**src/rtl/deser_pkg.sv**
```systemverilog
// Shared definitions for the serial deserializer: bit-order
// selectors and counter sizing helper.
package deser_pkg;

    localparam int DESER_LSB_FIRST = 0;
    localparam int DESER_MSB_FIRST = 1;

    function automatic int clog2_min1(input int n);
        int w;
        w = $clog2(n);
        return (w < 1) ? 1 : w;
    endfunction

endpackage

```
**src/rtl/deser_shift_core.sv**
```systemverilog
// Serial shift register and bit counter with frame resync.
// Flags completion of each WIDTH-bit word combinationally.
module deser_shift_core
    import deser_pkg::*;
#(
    parameter int WIDTH     = 8,
    parameter int MSB_FIRST = DESER_LSB_FIRST,
    parameter int CNT_W     = clog2_min1(WIDTH)
) (
    input  logic             clk,
    input  logic             reset,
    input  logic             din_i,
    input  logic             din_valid_i,
    input  logic             sync_i,
    output logic             word_done_o,
    output logic [WIDTH-1:0] word_data_o,
    output logic [CNT_W-1:0] bit_cnt_o
);

    localparam logic [CNT_W-1:0] LAST = CNT_W'(WIDTH - 1);

    logic [WIDTH-1:0] sr_q, sr_d, shifted;
    logic [CNT_W-1:0] cnt_q, cnt_d;

    generate
        if (MSB_FIRST == DESER_MSB_FIRST) begin : g_msb
            assign shifted = {sr_q[WIDTH-2:0], din_i};
        end else begin : g_lsb
            assign shifted = {din_i, sr_q[WIDTH-1:1]};
        end
    endgenerate

    // A sync bit always starts a fresh word, so it can never complete one.
    always_comb begin
        sr_d        = sr_q;
        cnt_d       = cnt_q;
        word_done_o = 1'b0;
        if (din_valid_i) begin
            sr_d = shifted;
            if (sync_i) begin
                cnt_d = CNT_W'(1);
            end else if (cnt_q == LAST) begin
                cnt_d       = '0;
                word_done_o = 1'b1;
            end else begin
                cnt_d = cnt_q + CNT_W'(1);
            end
        end else if (sync_i) begin
            cnt_d = '0;
        end
    end

    always_ff @(posedge clk or negedge reset) begin
        if (!reset) begin
            sr_q  <= '0;
            cnt_q <= '0;
        end else begin
            sr_q  <= sr_d;
            cnt_q <= cnt_d;
        end
    end

    assign word_data_o = shifted;
    assign bit_cnt_o   = cnt_q;

endmodule

```
**src/rtl/serial_deserializer.sv**
```systemverilog
// Serial-to-parallel converter: one-entry valid/ready holding
// register on top of the shift core, with sticky drop flag.
module serial_deserializer
    import deser_pkg::*;
#(
    parameter int WIDTH     = 8,
    parameter int MSB_FIRST = DESER_LSB_FIRST,
    localparam int CNT_W    = clog2_min1(WIDTH)
) (
    input  logic             clk,
    input  logic             reset,
    input  logic             din,
    input  logic             din_valid,
    input  logic             sync,
    output logic [WIDTH-1:0] dout,
    output logic             dout_valid,
    input  logic             dout_ready,
    output logic [CNT_W-1:0] bit_cnt,
    output logic             overflow,
    input  logic             clr_ovf
);

    logic             word_done;
    logic [WIDTH-1:0] word_data;
    logic [WIDTH-1:0] dout_q, dout_d;
    logic             valid_q, valid_d;
    logic             ovf_q, ovf_d;
    logic             slot_free;

    deser_shift_core #(
        .WIDTH     (WIDTH),
        .MSB_FIRST (MSB_FIRST),
        .CNT_W     (CNT_W)
    ) u_core (
        .clk         (clk),
        .reset       (reset),
        .din_i       (din),
        .din_valid_i (din_valid),
        .sync_i      (sync),
        .word_done_o (word_done),
        .word_data_o (word_data),
        .bit_cnt_o   (bit_cnt)
    );

    assign slot_free = !valid_q || dout_ready;

    // A fresh overflow outranks a clear on the same edge.
    always_comb begin
        dout_d  = dout_q;
        valid_d = valid_q;
        ovf_d   = clr_ovf ? 1'b0 : ovf_q;
        if (word_done) begin
            if (slot_free) begin
                dout_d  = word_data;
                valid_d = 1'b1;
            end else begin
                ovf_d = 1'b1;
            end
        end else if (valid_q && dout_ready) begin
            valid_d = 1'b0;
        end
    end

    always_ff @(posedge clk or negedge reset) begin
        if (!reset) begin
            dout_q  <= '0;
            valid_q <= 1'b0;
            ovf_q   <= 1'b0;
        end else begin
            dout_q  <= dout_d;
            valid_q <= valid_d;
            ovf_q   <= ovf_d;
        end
    end

    assign dout       = dout_q;
    assign dout_valid = valid_q;
    assign overflow   = ovf_q;

endmodule

```
**config.mk**
```make
export PLATFORM = ihp-sg13g2
export DESIGN_NAME = serial_deserializer
export DESIGN_NICKNAME = d
export VERILOG_FILES = /design/src/rtl/deser_pkg.sv /design/src/rtl/deser_shift_core.sv /design/src/rtl/serial_deserializer.sv
export SDC_FILE = /design/constraint.sdc
export NUM_CORES = 1
export LEC_CHECK = 0
export BUFFER_PORTS_ARGS = -buffer_cell sg13g2_buf_2
export CORE_AREA = 24 24 87 90
export CTS_CLUSTER_SIZE = 7
export DETAILED_ROUTE_END_ITERATION = 12
export DIE_AREA = 0 0 111 114
export GPL_ROUTABILITY_DRIVEN = 1
export PLACE_DENSITY = 0.65
export SLEW_MARGIN = 0
export SYNTH_ARGS = -nofsm -noshare
export SYNTH_HDL_FRONTEND = slang
export SYNTH_HIERARCHICAL = 1
export SYNTH_SLANG_ARGS = --single-unit
```
**constraint.sdc**
```tcl
create_clock -name clk -period 1.9 [get_ports clk]
set_input_delay 0.19 -clock clk [delete_from_list [all_inputs] [get_ports clk]]
set_output_delay 0.19 -clock clk [all_outputs]
set_load 0.05 [all_outputs]
```
# Yosys cells after proc, flatten, opt, wreduce, memory -nomap -nowiden
# Index checks and enable logic that the tools add are counted.
totals:
  in_bits: 7
  latchBits: 0
  mem_count: 0
  output_inout_bits: 13
  register_bits: 21
  mem_bits_rw: 0
  rom_bits: 0
  elab_cells: 28
classes:
  div_mod_pow: 0
  add_sub_neg: 1
  shift: 0
  multipliers: 0
  n_bitwise: 0
  eq_ne: 2
  n_mux: 13
  n_lt_le_gt_ge: 0
  reduce_logical: 7
ops:
  columns: ["cell", "n"]
  rows:
  - ["$mux 3", 4]
  - ["$mux 1", 9]
  - ["$reduce_and 2->1", 2]
  - ["$reduce_bool 2->1", 2]
  - ["$add 3x1->3 const B", 1]
  - ["$eq 3x3->1 const B", 1]
  - ["$ne 2x2->1 const B", 1]
  - ["$logic_and 1x1->1", 1]
  - ["$logic_not 1->1", 1]
  - ["$logic_or 1x1->1", 1]

# Depth between registers and ports, before layout
# Gate-level depths: netlist of the first run.
logic_depth:
  ltp_word: 6
  depth_mapped: 5
  ltp_nobuf: 4

# Hierarchy
# Netlist of the first run, hierarchy kept.
by_module_without_submodules:
  columns: ["mod", "area_per_inst_um2", "instances", "cells_each", "seq_area_each_um2"]
  rows:
  - ["deser_shift_core", 780.2, 1, 29, 489.9]
  - ["serial_deserializer", 691.3, 1, 24, 489.9]

# Least setup slack after synthesis of the first run
# Ideal clock, no wire load.
synth_path:
  path_type: "flip-flop to flip-flop"
  from: "register u_core.cnt_q[0], in the netlist u_core/bit_cnt_o[0]"
  to: "register dout_q[0], in the netlist dout[0]"
  required_time_ps: 1779
  path_buffers: 0
  period_less_slack_ps: 1089
  arrival_time_ps: 968
  path_slack_ps: 811
  setup_ps: 121
  stages_incl_launch_ff: 5
  path_cell_list: "dfrbpq_1 > nand3_1 > nor3_1 > nand2_2 > mux2_1"
synth_between:
  elab_chain_len: 5
synth_lines:
  columns: ["item", "line_no", "rtl"]
  rows:
  - ["start, declared", "deser_shift_core.sv:23", "logic [CNT_W-1:0] cnt_q, cnt_d;"]
  - ["start signal, assigned", "deser_shift_core.sv:59", "cnt_q <= cnt_d;"]
  - ["$eq 3x3->1", "deser_shift_core.sv:42", "end else if (cnt_q == LAST) begin"]
  - ["$mux 1", "deser_shift_core.sv:42", null]
  - ["$mux 1", "deser_shift_core.sv:40", "if (sync_i) begin"]
  - ["$mux 1", "deser_shift_core.sv:38", "if (din_valid_i) begin"]
  - ["$reduce_and 2->1 (no line)", null, null]
  - ["end signal, assigned", "serial_deserializer.sv:70", "dout_q <= dout_d;"]
  - ["end, declared", "serial_deserializer.sv:25", "logic [WIDTH-1:0] dout_q, dout_d;"]
# No other way between the ends.
# A chain may end at the register's enable or synchronous reset.

# Final worst setup path of the first run
layout_path:
  from: "register u_core.cnt_q[0], in the netlist u_core/bit_cnt_o[0]"
  to: "register dout_q[3], in the netlist dout[3]"
# The elaborated chain is that of the path after synthesis.

==> results.md, run 1 <==
- Tightest Hold Check Type: in -> reg
- Max Freq: 988.2 MHz
- Postcts setup bufs: 0
- Skew-Pair Late Insertion Delay: 0.18 ns
- Peak VDD IR: 0.001889 V
- Port buffer count: 19
- Crit Path Class: reg -> reg
- Antenna Cells: 0
- Critical path launch point: u_core/bit_cnt_o[0]
- CP max stage delay: 0.22 ns
- #FFs+latches synth: 20
- WHS: 0.1405 ns
- CTS Hold Bufs: 0
- Floorplan die width: 111 microns
- Total gr overflow: 0
- Synth Cell Area: 1471 sq um
- Pleak: 143.7 nW
- Fin. Hold Viols: 0
- Vias: 436
- Main flop type after synthesis: dfrbpq_1
- Outcome: complete, no violations
- Dpl hpwl: 1701 microns
- Routability congestion estimate: 0.4797
- Worst-case clock buffer depth: 2
- Starting DRT DRC Count: 20
- Core footprint: 3803 sq um
- CTS HTree Levels: 2
- Design area: 1658 sq um
- Crit-path leading delay family: simple AND/OR/NAND/NOR gates
- Area contributors post-synth: dfrbpq_1 67%, mux2_1 9.9%, mux2_2 9.5%
- Synth cell count leaders: 20 x dfrbpq_1, 8 x mux2_1, 7 x mux2_2
- Die height: 114 microns
- Initial antenna violation count: 0
- Stages on the worst setup path: 4
- CP Capture Type: register
- Critical-path cell list: nand3_1 -> nor3_1 -> nand2_2 -> mux2_1
- Die area: 12650 sq um
- Final TNS setup: 0 ns
- Rows: 16
- Proportion of layout cells with a drive suffix above 1: 0.4231
- Distinct cell type count after synthesis: 16
- Syn_area_per_cell: 27.76 sq um
- Final min period: 1.012 ns
- Clk root buf: buf_2
- Pwr Density: 531.7 nW/um^2
- Starting Density: 0.3869
- Cts bufs inserted: 5
- Critical Path Start Type: register
- First-pass GRT wire length: 3477 microns
- Largest area contributor in the netlist: dfrbpq_1
- Routed WL per cell: 28.28 microns
- Clk pin slew, worst setup/hold paths: 0.06 ns
- Final period util: 0.5326
- Syn Nets: 60
- Crit path DAT: 1.08 ns
- CP required: 1.97 ns
- Clock Skews: 0.005895 ns
- Reg-to-reg endpoint: dout[3]
- Syn. warnings: 4
- CTS tree: done
- Post-DRT Antenna Nets: 0
- Routed WL: 2206 microns
- CTS resizes: 0
- IO Count: 20
- Critical Path Sink: dout[3]
- RSZ-0062 raised after global routing: no
- Post-Syn Instances: 53
- Number of global-route vias before repair: 518
- Max-fanout violation count: 0
- Post-DP Area: 1613 sq um
- Slew Limit Headroom: 0.9072
- Max Cap Viol: 0
- N_taps: 0
- DR pass1 iterations: 3
- Fillers: 230
- Seq/Total Area, Yosys: 0.6658
- FF-to-FF setup slack: 0.89 ns
- Synth-to-layout area growth: 12.70%
- Slowest CP cell: dfrbpq_1
- # setup viols final: 0
- Slew Viols, Final: 0
- Cell with the most instances after synthesis: dfrbpq_1
- Largest net degree at the start of global routing: 9
- Via density: 5.590
- Drc violations: 0
- Nets: 87
- Share of the synthesized area in the top cell type: 0.6658
- Reg2reg start: u_core/bit_cnt_o[0]
- Total GRT Usage: 0.02810
- Crit Path Max Fanout: 8
- CP bufs+invs: 0
- Worst Tran Pin Value: 0.2328 ns
- Register-to-Register Path Depth: 4
- CTS Sinks: 20
[cell usage in the layout (no fill, tap or decap)]
cell type / instances
nand2_1: 2
nand3_1: 1
nor2_1: 2
buf_1: 3
mux2_1: 8
inv_1: 2
xnor2_1: 2
nand2b_1: 2
nor3_1: 1
o21ai_1: 1
buf_2: 24
mux2_2: 7
xor2_1: 1
dfrbpq_1: 20
nand2b_2: 1
nand2_2: 1
[report_power, final]
| group | switching (W) | internal [W] |
|---|---|---|
| registers | 0.0000207 | 0.000631 |
| clock network | 0.0000824 | 0.0000523 |
| logic | 0.0000483 | 0.0000469 |
| total | 0.000151 | 0.000730 |
[through the flow]
stage               utilization  total power [W]  cells  worst slack, ns
floorplan                     -        0.0007280     53           0.8115
global placement         0.4241        0.0007567     73           0.8437
detailed placement       0.4241        0.0007578     73           0.8343
CTS                      0.4361        0.0008927     78           0.8811
global route             0.4361        0.0009191     78           0.7627
finish                   0.4361        0.0008817     78           0.8881
[logic make-up after synthesis]
kind of cell	synth area share
compound gates	0.006165
simple gates	0.06165
mux	0.1936
flops	0.6658
buf+inv	0.04316
xor+xnor	0.02959
[sequential cells by signal (all words and copies together) (netlist names)]
signal / flops
u_core/sr_q: 7
dout_valid: 1
overflow: 1
dout: 8
u_core/bit_cnt_o: 3
[worst min-delay path by stage]
stage	cells after the start	endpoint	from	slack (ns)
after floorplan	1	u_core/bit_cnt_o[1]	sync	0.25
final	2	u_core/bit_cnt_o[2]	sync	0.14
after global routing	2	u_core/bit_cnt_o[2]	sync	0.12
after global placement	2	overflow	overflow	0.28
after CTS	2	u_core/bit_cnt_o[2]	sync	0.13
after detailed placement	2	overflow	overflow	0.29
[routing by layer]
layer   track usage  up-vias  wire, microns
Metal1            -      243              -
Metal2      0.06672      191           1199
Metal3      0.04803        2           1003
Metal4            0        0              3
Metal5            0        -              0
[final cells by class]
| class | count | area (sq um) | share of cell area |
|---|---|---|---|
| Inverter | 2 | 10.89 | 0.006565 |
| Clock buffer | 5 | 45.36 | 0.02735 |
| Sequential cell | 20 | 979.8 | 0.5908 |
| Timing Repair Buffer | 22 | 194.1 | 0.1171 |
| Multi-Input combinational cell | 29 | 428.2 | 0.2582 |
(Power assumes the default switching activity.)
==> run 2, diff against run 1 <==
- PLACE_DENSITY: 0.65 -> 0.68
- clock period: 1.9 -> 0.8 ns (I/O delays scaled with it)
==> run 2 against run 1 <==
  * The flow now finishes with violations (setup timing)
  * Register-to-register slack worse by 0.94 ns
  * Setup slack worse by 0.94 ns
  * Via count up 8.7%
  * Clock skew about the same
  * Routed wire length up 7.2%
  * Critical path depth up 1
  * Largest cell class unchanged
  * Combinational power rose to 2.5 times the previous value
==> results.md, run 2 (synthesis results as in run 1) <==
- Outcome: finished with violations
- Failing checks: setup timing
- Internal power contribution: 0.001786 W (+140%)
- Reg2reg start: u_core/bit_cnt_o[1]
- Total gr overflow: 0 (unchanged)
- Drc violations: 0 (unchanged)
- Non-filler instance count after layout: 89 (+14%)
- Nets: 95 (+9.2%)
- Worst Tran Pin Value: 0.1301 ns (-0.1027 ns)
- Design area: 1764 sq um (+6.3%)
- FF-to-FF setup slack: -0.05 ns (-0.94 ns)
- Crit-path leading delay family: simple AND/OR/NAND/NOR gates
- Vias: 474 (+8.7%)
- CTS Sinks: 20 (unchanged)
- First-pass GRT wire length: 3636 microns (+4.6%)
- Pwr Density: 1230 nW/um^2 (+130%)
- IO Count: 20 (unchanged)
- Dpl ws: -0.03256 ns (-0.8669 ns)
- Register-to-Register Path Depth: 5 (+1)
- Floorplan die width: 111 microns (unchanged)
- Clk root buf: buf_2
- Total power: 0.002169 W (+150%)
- Proportion of layout cells with a drive suffix above 1: 0.4607 (+0.03760)
- Final period util: 1.062 (+0.5297)
- N_taps: 0 (unchanged)
- CP Capture Type: register
- CP bufs+invs: 1 (+1)
- Synth-to-layout area growth: 19.85%
- Pleak: 136.1 nW (-5.3%)
- Fin. Hold Viols: 0 (unchanged)
- Top Layer Used: Metal4
- # setup viols final: 8 (+8)
- Hold Crit Endpoint: u_core/bit_cnt_o[2]
- Metal3 wire len: 1010 microns (+0.70%)
- Hold path depth: 2 (unchanged)
- Tightest Hold Check Type: in -> reg
- Core footprint: 3803 sq um (unchanged)
- Routed WL per cell: 26.57 microns (-6.0%)
- Routability congestion estimate: 0.4922 (+2.6%)
- Post-DP Area: 1689 sq um (+4.7%)
- Most frequent cells in the layout: 27 x buf_2, 17 x dfrbpq_1, 10 x buf_1
- CP max stage delay: 0.20 ns (-0.02 ns)
- Post-DRT Antenna Nets: 0 (unchanged)
- Peak VDD IR: 0.003006 V (+59%)
- Dpl hpwl: 1841 microns (+8.2%)
- Sequential power share: 0.715 (-0.024)
- Min-delay src: sync
- Largest net degree at the start of global routing: 9 (unchanged)
- Max FFs per register: 8 (unchanged)
- Rows: 16 (unchanged)
- Final min period: 0.8498 ns (-0.1621 ns)
- Combinational share of power: 0.111 (+0.003)
- Cts bufs inserted: 5 (unchanged)
- Die area: 12650 sq um (unchanged)
- Skew-Pair Late Insertion Delay: 0.19 ns (about the same)
- DR pass1 iterations: 4 (+1)
- Slew Viols, Final: 0 (unchanged)
- Starting Density: 0.3869 (unchanged)
- Antenna Cells: 0 (unchanged)
- CP required: 0.87 ns (-1.10 ns)
- PnR worst setup slack: -0.04984 ns (-0.9379 ns)
- Crit Path Class: reg -> reg
- Via density: 5.326 (-4.7%)
- Initial antenna violation count: 0 (unchanged)
- Port buffer count: 19 (unchanged)
- Max-fanout violation count: 0 (unchanged)
- Clock Power Share: 0.174 (+0.021)
- Metal4 wire length: 3 microns (unchanged)
- Switching Share: 0.1762 (+0.004438)
- Number of global-route vias before repair: 535 (+3.3%)
- WHS: 0.02992 ns (-0.1106 ns)
- Max Freq: 1177 MHz (+19%)
- Reg-to-reg endpoint: dout[3]
- Crit path DAT: 0.92 ns (-0.16 ns)
- Critical Path Start Type: register
- Total GRT Usage: 0.02868 (+0.0005752)
- Leading cell type in the layout, fill and taps excluded: buf_2
- Area of the multi-input gates: 435.5 sq um (+1.7%)
- Max Cap Viol: 0 (unchanged)
- CTS resizes: 0 (unchanged)
- CTS tree: done
- Crit Path Max Fanout: 5 (-3)
- Starting DRT DRC Count: 35 (+75%)
- Clk pin slew, worst setup/hold paths: 0.06 ns (about the same)
- Clock Skews: 0.005987 ns (+0.00009234 ns)
- Slowest CP cell: dfrbpq_2
- Fillers: 229 (-0.43%)
- Die height: 114 microns (unchanged)
- Critical-path cell list: nand3_1 -> nor3_2 -> nand2_2 -> buf_4 -> mux2_1
- RSZ-0062 raised after global routing: yes
- Slew Limit Headroom: 0.9481 (+0.04096)
- Reg area: 985.2 sq um (+0.56%)
- Routed WL: 2365 microns (+7.2%)
- CTS HTree Levels: 2 (unchanged)
- Psw: 0.0003821 W (+150%)
- Worst-case clock buffer depth: 2 (unchanged)
- Metal2 Wirelength: 1350 microns (+13%)
- Placed cell count: 80 (+9.6%)
run 2: changes by cell type in the layout (fill, tap and decap cells not counted):
cell,delta
buf_4,+1
buf_1,+7
buf_2,+3
nor3_2,+1
dfrbpq_1,-3
dfrbpq_2,+3
nor3_1,-1
run 2: power by group through the flow:
stage                     sequential (W)  clock [W]  combinational [W]
after floorplan                  0.00163          0           0.000109
after global placement           0.00157          0           0.000239
after detailed placement         0.00158          0           0.000242
after CTS                        0.00155   0.000389           0.000245
after global routing             0.00156   0.000444           0.000259
final                            0.00155   0.000377           0.000241
run 2: stage by stage:
| stage | utilization | TNS (ns) |
|---|---|---|
| after floorplan | - | -1.172 |
| after global placement | 0.4442 | -0.01591 |
| after detailed placement | 0.4442 | -0.1771 |
| after CTS | 0.4637 | -0.2761 |
| after global routing | 0.4637 | -0.7342 |
| final | 0.4637 | -0.3558 |
run 2: worst max-delay path by stage:
stage / from / endpoint / cells after the start
floorplan: u_core/bit_cnt_o[1] / dout[0] / 4
global placement: u_core/bit_cnt_o[1] / dout[6] / 5
detailed placement: u_core/bit_cnt_o[1] / dout[7] / 5
CTS: u_core/bit_cnt_o[1] / dout[6] / 5
global route: u_core/bit_cnt_o[1] / dout[7] / 5
finish: u_core/bit_cnt_o[1] / dout[3] / 5
run 2: worst reg2reg max path, stage by stage, from the launching register on:
cell	delay (ns)
dfrbpq_2	0.20
nand3_1	0.11
nor3_2	0.12
nand2_2	0.08
buf_4	0.10
mux2_1	0.13
run 2: what timing repair did:
item | 4_1_cts | 5_1_grt
setup endpoints to repair | 8 | 8
setup buffers | 1 | 0
hold endpoints to repair | 0 | 0
hold buffers | 0 | 0
pin swaps | 0 | 0
run 2: cell type report:
type | instances | area share
multi-input combinational | 29 | 0.2469
inverter | 2 | 0.006173
clock buffer | 8 | 0.03807
sequential | 20 | 0.5586
timing repair buffer | 30 | 0.1502
run 2: layer usage:
metal / up-vias / global-route usage
Metal1: 262 / -
Metal2: 210 / 0.07482
Metal3: 2 / 0.04405
Metal4: 0 / 0
Metal5: - / 0
==> run 3, diff against run 2 <==
- BUFFER_PORTS_ARGS: -buffer_cell sg13g2_buf_2 -> -buffer_cell sg13g2_buf_1
- SKIP_LAST_GASP: not set -> 1
==> run 3 against run 2 <==
  * Hold slack better by 0.026 ns
  * Clock skew is 0.0046 ns lower
  * Register-to-register slack better by 0.03 ns
  * The run still ends with setup timing unresolved
  * Via count is 1.5% lower
  * Sequential share of layout area is 0.93 points higher
  * Global-route usage hardly changed
==> results.md, run 3 (synthesis results as in run 1) <==
- Outcome: finished with violations
- Failing checks: setup timing
- WHS: 0.05564 ns (+0.02571 ns)
- Antenna Cells: 0 (unchanged)
- Most frequent cells in the layout: 27 x buf_1, 17 x dfrbpq_1, 9 x buf_2
- First-pass GRT wire length: 3636 microns (unchanged)
- Skew-Pair Late Insertion Delay: 0.19 ns (about the same)
- Peak VDD IR: 0.004582 V (+52%)
- Total power: 0.002164 W (-0.19%)
- Die area: 12650 sq um (unchanged)
- CP required: 0.88 ns (about the same)
- Drc violations: 0 (unchanged)
- CTS HTree Levels: 2 (unchanged)
- CTS tree: done
- Total GRT Usage: 0.02835 (-0.0003287)
- Core footprint: 3803 sq um (unchanged)
- PnR worst setup slack: -0.02178 ns (+0.02806 ns)
- Starting Density: 0.3869 (unchanged)
- Clk root buf: buf_2
- Max-fanout violation count: 0 (unchanged)
- Pleak: 136.5 nW (+0.28%)
- DR pass1 iterations: 4 (unchanged)
- Tightest Hold Check Type: in -> reg
- Floorplan die width: 111 microns (unchanged)
- Final min period: 0.8218 ns (-0.02806 ns)
- Worst-case clock buffer depth: 2 (unchanged)
- Final TNS setup: -0.1261 ns (+0.2297 ns)
- Number of global-route vias before repair: 547 (+2.2%)
- Total gr overflow: 0 (unchanged)
- Synth-to-layout area growth: 17.88%
- Max FFs per register: 8 (unchanged)
- Post-DRT Antenna Nets: 0 (unchanged)
- Max Freq: 1217 MHz (+3.4%)
- Slew Viols, Final: 0 (unchanged)
- Crit Path Class: reg -> reg
- Leading cell type in the layout, fill and taps excluded: buf_1
- # setup viols final: 8 (unchanged)
- Combinational share of power: 0.108 (-0.003)
- Postcts setup bufs: 0 (-1)
- Pwr Density: 1248 nW/um^2 (+1.5%)
- Crit Path Max Fanout: 8 (+3)
- Psw: 0.0003866 W (+1.2%)
- N_taps: 0 (unchanged)
- Routed WL: 2339 microns (-1.1%)
- Nets: 94 (-1.1%)
- Internal power contribution: 0.001778 W (-0.48%)
- CTS Hold Bufs: 0 (unchanged)
- Vias: 467 (-1.5%)
- Clock Power Share: 0.176 (+0.002)
- Proportion of layout cells with a drive suffix above 1: 0.2727 (-0.1879)
- CTS Sinks: 20 (unchanged)
- Cts bufs inserted: 5 (unchanged)
- Clock Skews: 0.001403 ns (-0.004585 ns)
- CP Capture Type: register
- Final period util: 1.027 (-0.03508)
- Initial antenna violation count: 0 (unchanged)
- Starting DRT DRC Count: 17 (-51%)
- Rows: 16 (unchanged)
- Via density: 5.307 (-0.36%)
- Routed WL per cell: 26.58 microns (about the same)
- Max Cap Viol: 0 (unchanged)
- Fillers: 232 (+1.3%)
- Dpl hpwl: 1828 microns (-0.71%)
- Port buffer count: 19 (unchanged)
- Routability congestion estimate: 0.4921 (about the same)
- Slew Limit Headroom: 0.9112 (-0.03692)
- Post-DP Area: 1662 sq um (-1.6%)
- Worst Tran Pin Value: 0.2227 ns (+0.09258 ns)
- Switching Share: 0.1786 (+0.002409)
- Critical Path Start Type: register
- Die height: 114 microns (unchanged)
- Clk pin slew, worst setup/hold paths: 0.06 ns (about the same)
- RSZ-0062 raised after global routing: yes
- Largest net degree at the start of global routing: 9 (unchanged)
- Sequential power share: 0.717 (+0.002)
- Crit path DAT: 0.90 ns (-0.02 ns)
- IO Count: 20 (unchanged)
- Fin. Hold Viols: 0 (unchanged)
- Design area: 1735 sq um (-1.6%)
[run 3: changes by cell type in the layout (fill, tap and decap cells not counted), sizes merged]
cell  previous run  this run
buf             38        37
[run 3: stage by stage]
stage | utilization | cells | setup slack (ns)
2_1_floorplan | - | 53 | -0.1464
3_3_place_gp | 0.4370 | 80 | 0.01259
3_5_place_dp | 0.4370 | 80 | -0.009879
4_1_cts | 0.4547 | 88 | -0.03328
5_1_grt | 0.4561 | 88 | -0.09760
6_report | 0.4561 | 88 | -0.02178
[run 3: path summary, 6_finish.rpt]
path	cells past startpoint	slack, ns	to	from
setup / recovery	5	-0.02	dout[6]	u_core/bit_cnt_o[1]
hold / removal	2	0.06	u_core/bit_cnt_o[2]	sync
setup reg to reg	5	-0.02	dout[6]	u_core/bit_cnt_o[1]
hold reg to reg	2	0.30	overflow	overflow
max in group asynchronous	2	0.40	u_core/sr_q[7]	reset
min in group asynchronous	1	0.14	u_core/sr_q[4]	reset
[run 3: power groups by stage]
| stage | Combinational, W | Clock, W | Sequential [W] |
|---|---|---|---|
| floorplan | 0.000109 | 0 | 0.00163 |
| global placement | 0.000228 | 0 | 0.00157 |
| detailed placement | 0.000233 | 0 | 0.00158 |
| CTS | 0.000234 | 0.000396 | 0.00155 |
| global route | 0.000251 | 0.000435 | 0.00156 |
| finish | 0.000233 | 0.000380 | 0.00155 |
[run 3: final cells by class]
| class | instances | area [sq um] | share of cell area |
|---|---|---|---|
| Sequential cell | 20 | 985.2 | 0.5680 |
| Multi-Input combinational cell | 29 | 435.5 | 0.2510 |
| Timing Repair Buffer | 29 | 234.1 | 0.1349 |
| Clock buffer | 8 | 67.13 | 0.03870 |
| Inverter | 2 | 12.70 | 0.007322 |
[run 3: critical path, stage by stage, from the launching register on]
cell	delay (ns)
dfrbpq_2	0.20
nand3_1	0.10
nor3_2	0.11
nand2_2	0.08
buf_8	0.09
mux2_1	0.13
[run 3: timing repair]
item	4_1_cts	5_1_grt
setup endpoints to repair	8	11
hold endpoints to repair	0	0
pin swaps	0	1
gates resized for setup	0	3
[run 3: per-layer routing]
| metal | GRT usage | up-vias | wire [microns] |
|---|---|---|---|
| Metal1 | - | 262 | - |
| Metal2 | 0.07057 | 205 | 1314 |
| Metal3 | 0.04604 | 0 | 1024 |
| Metal4 | 0 | 0 | 0 |
| Metal5 | 0 | - | 0 |
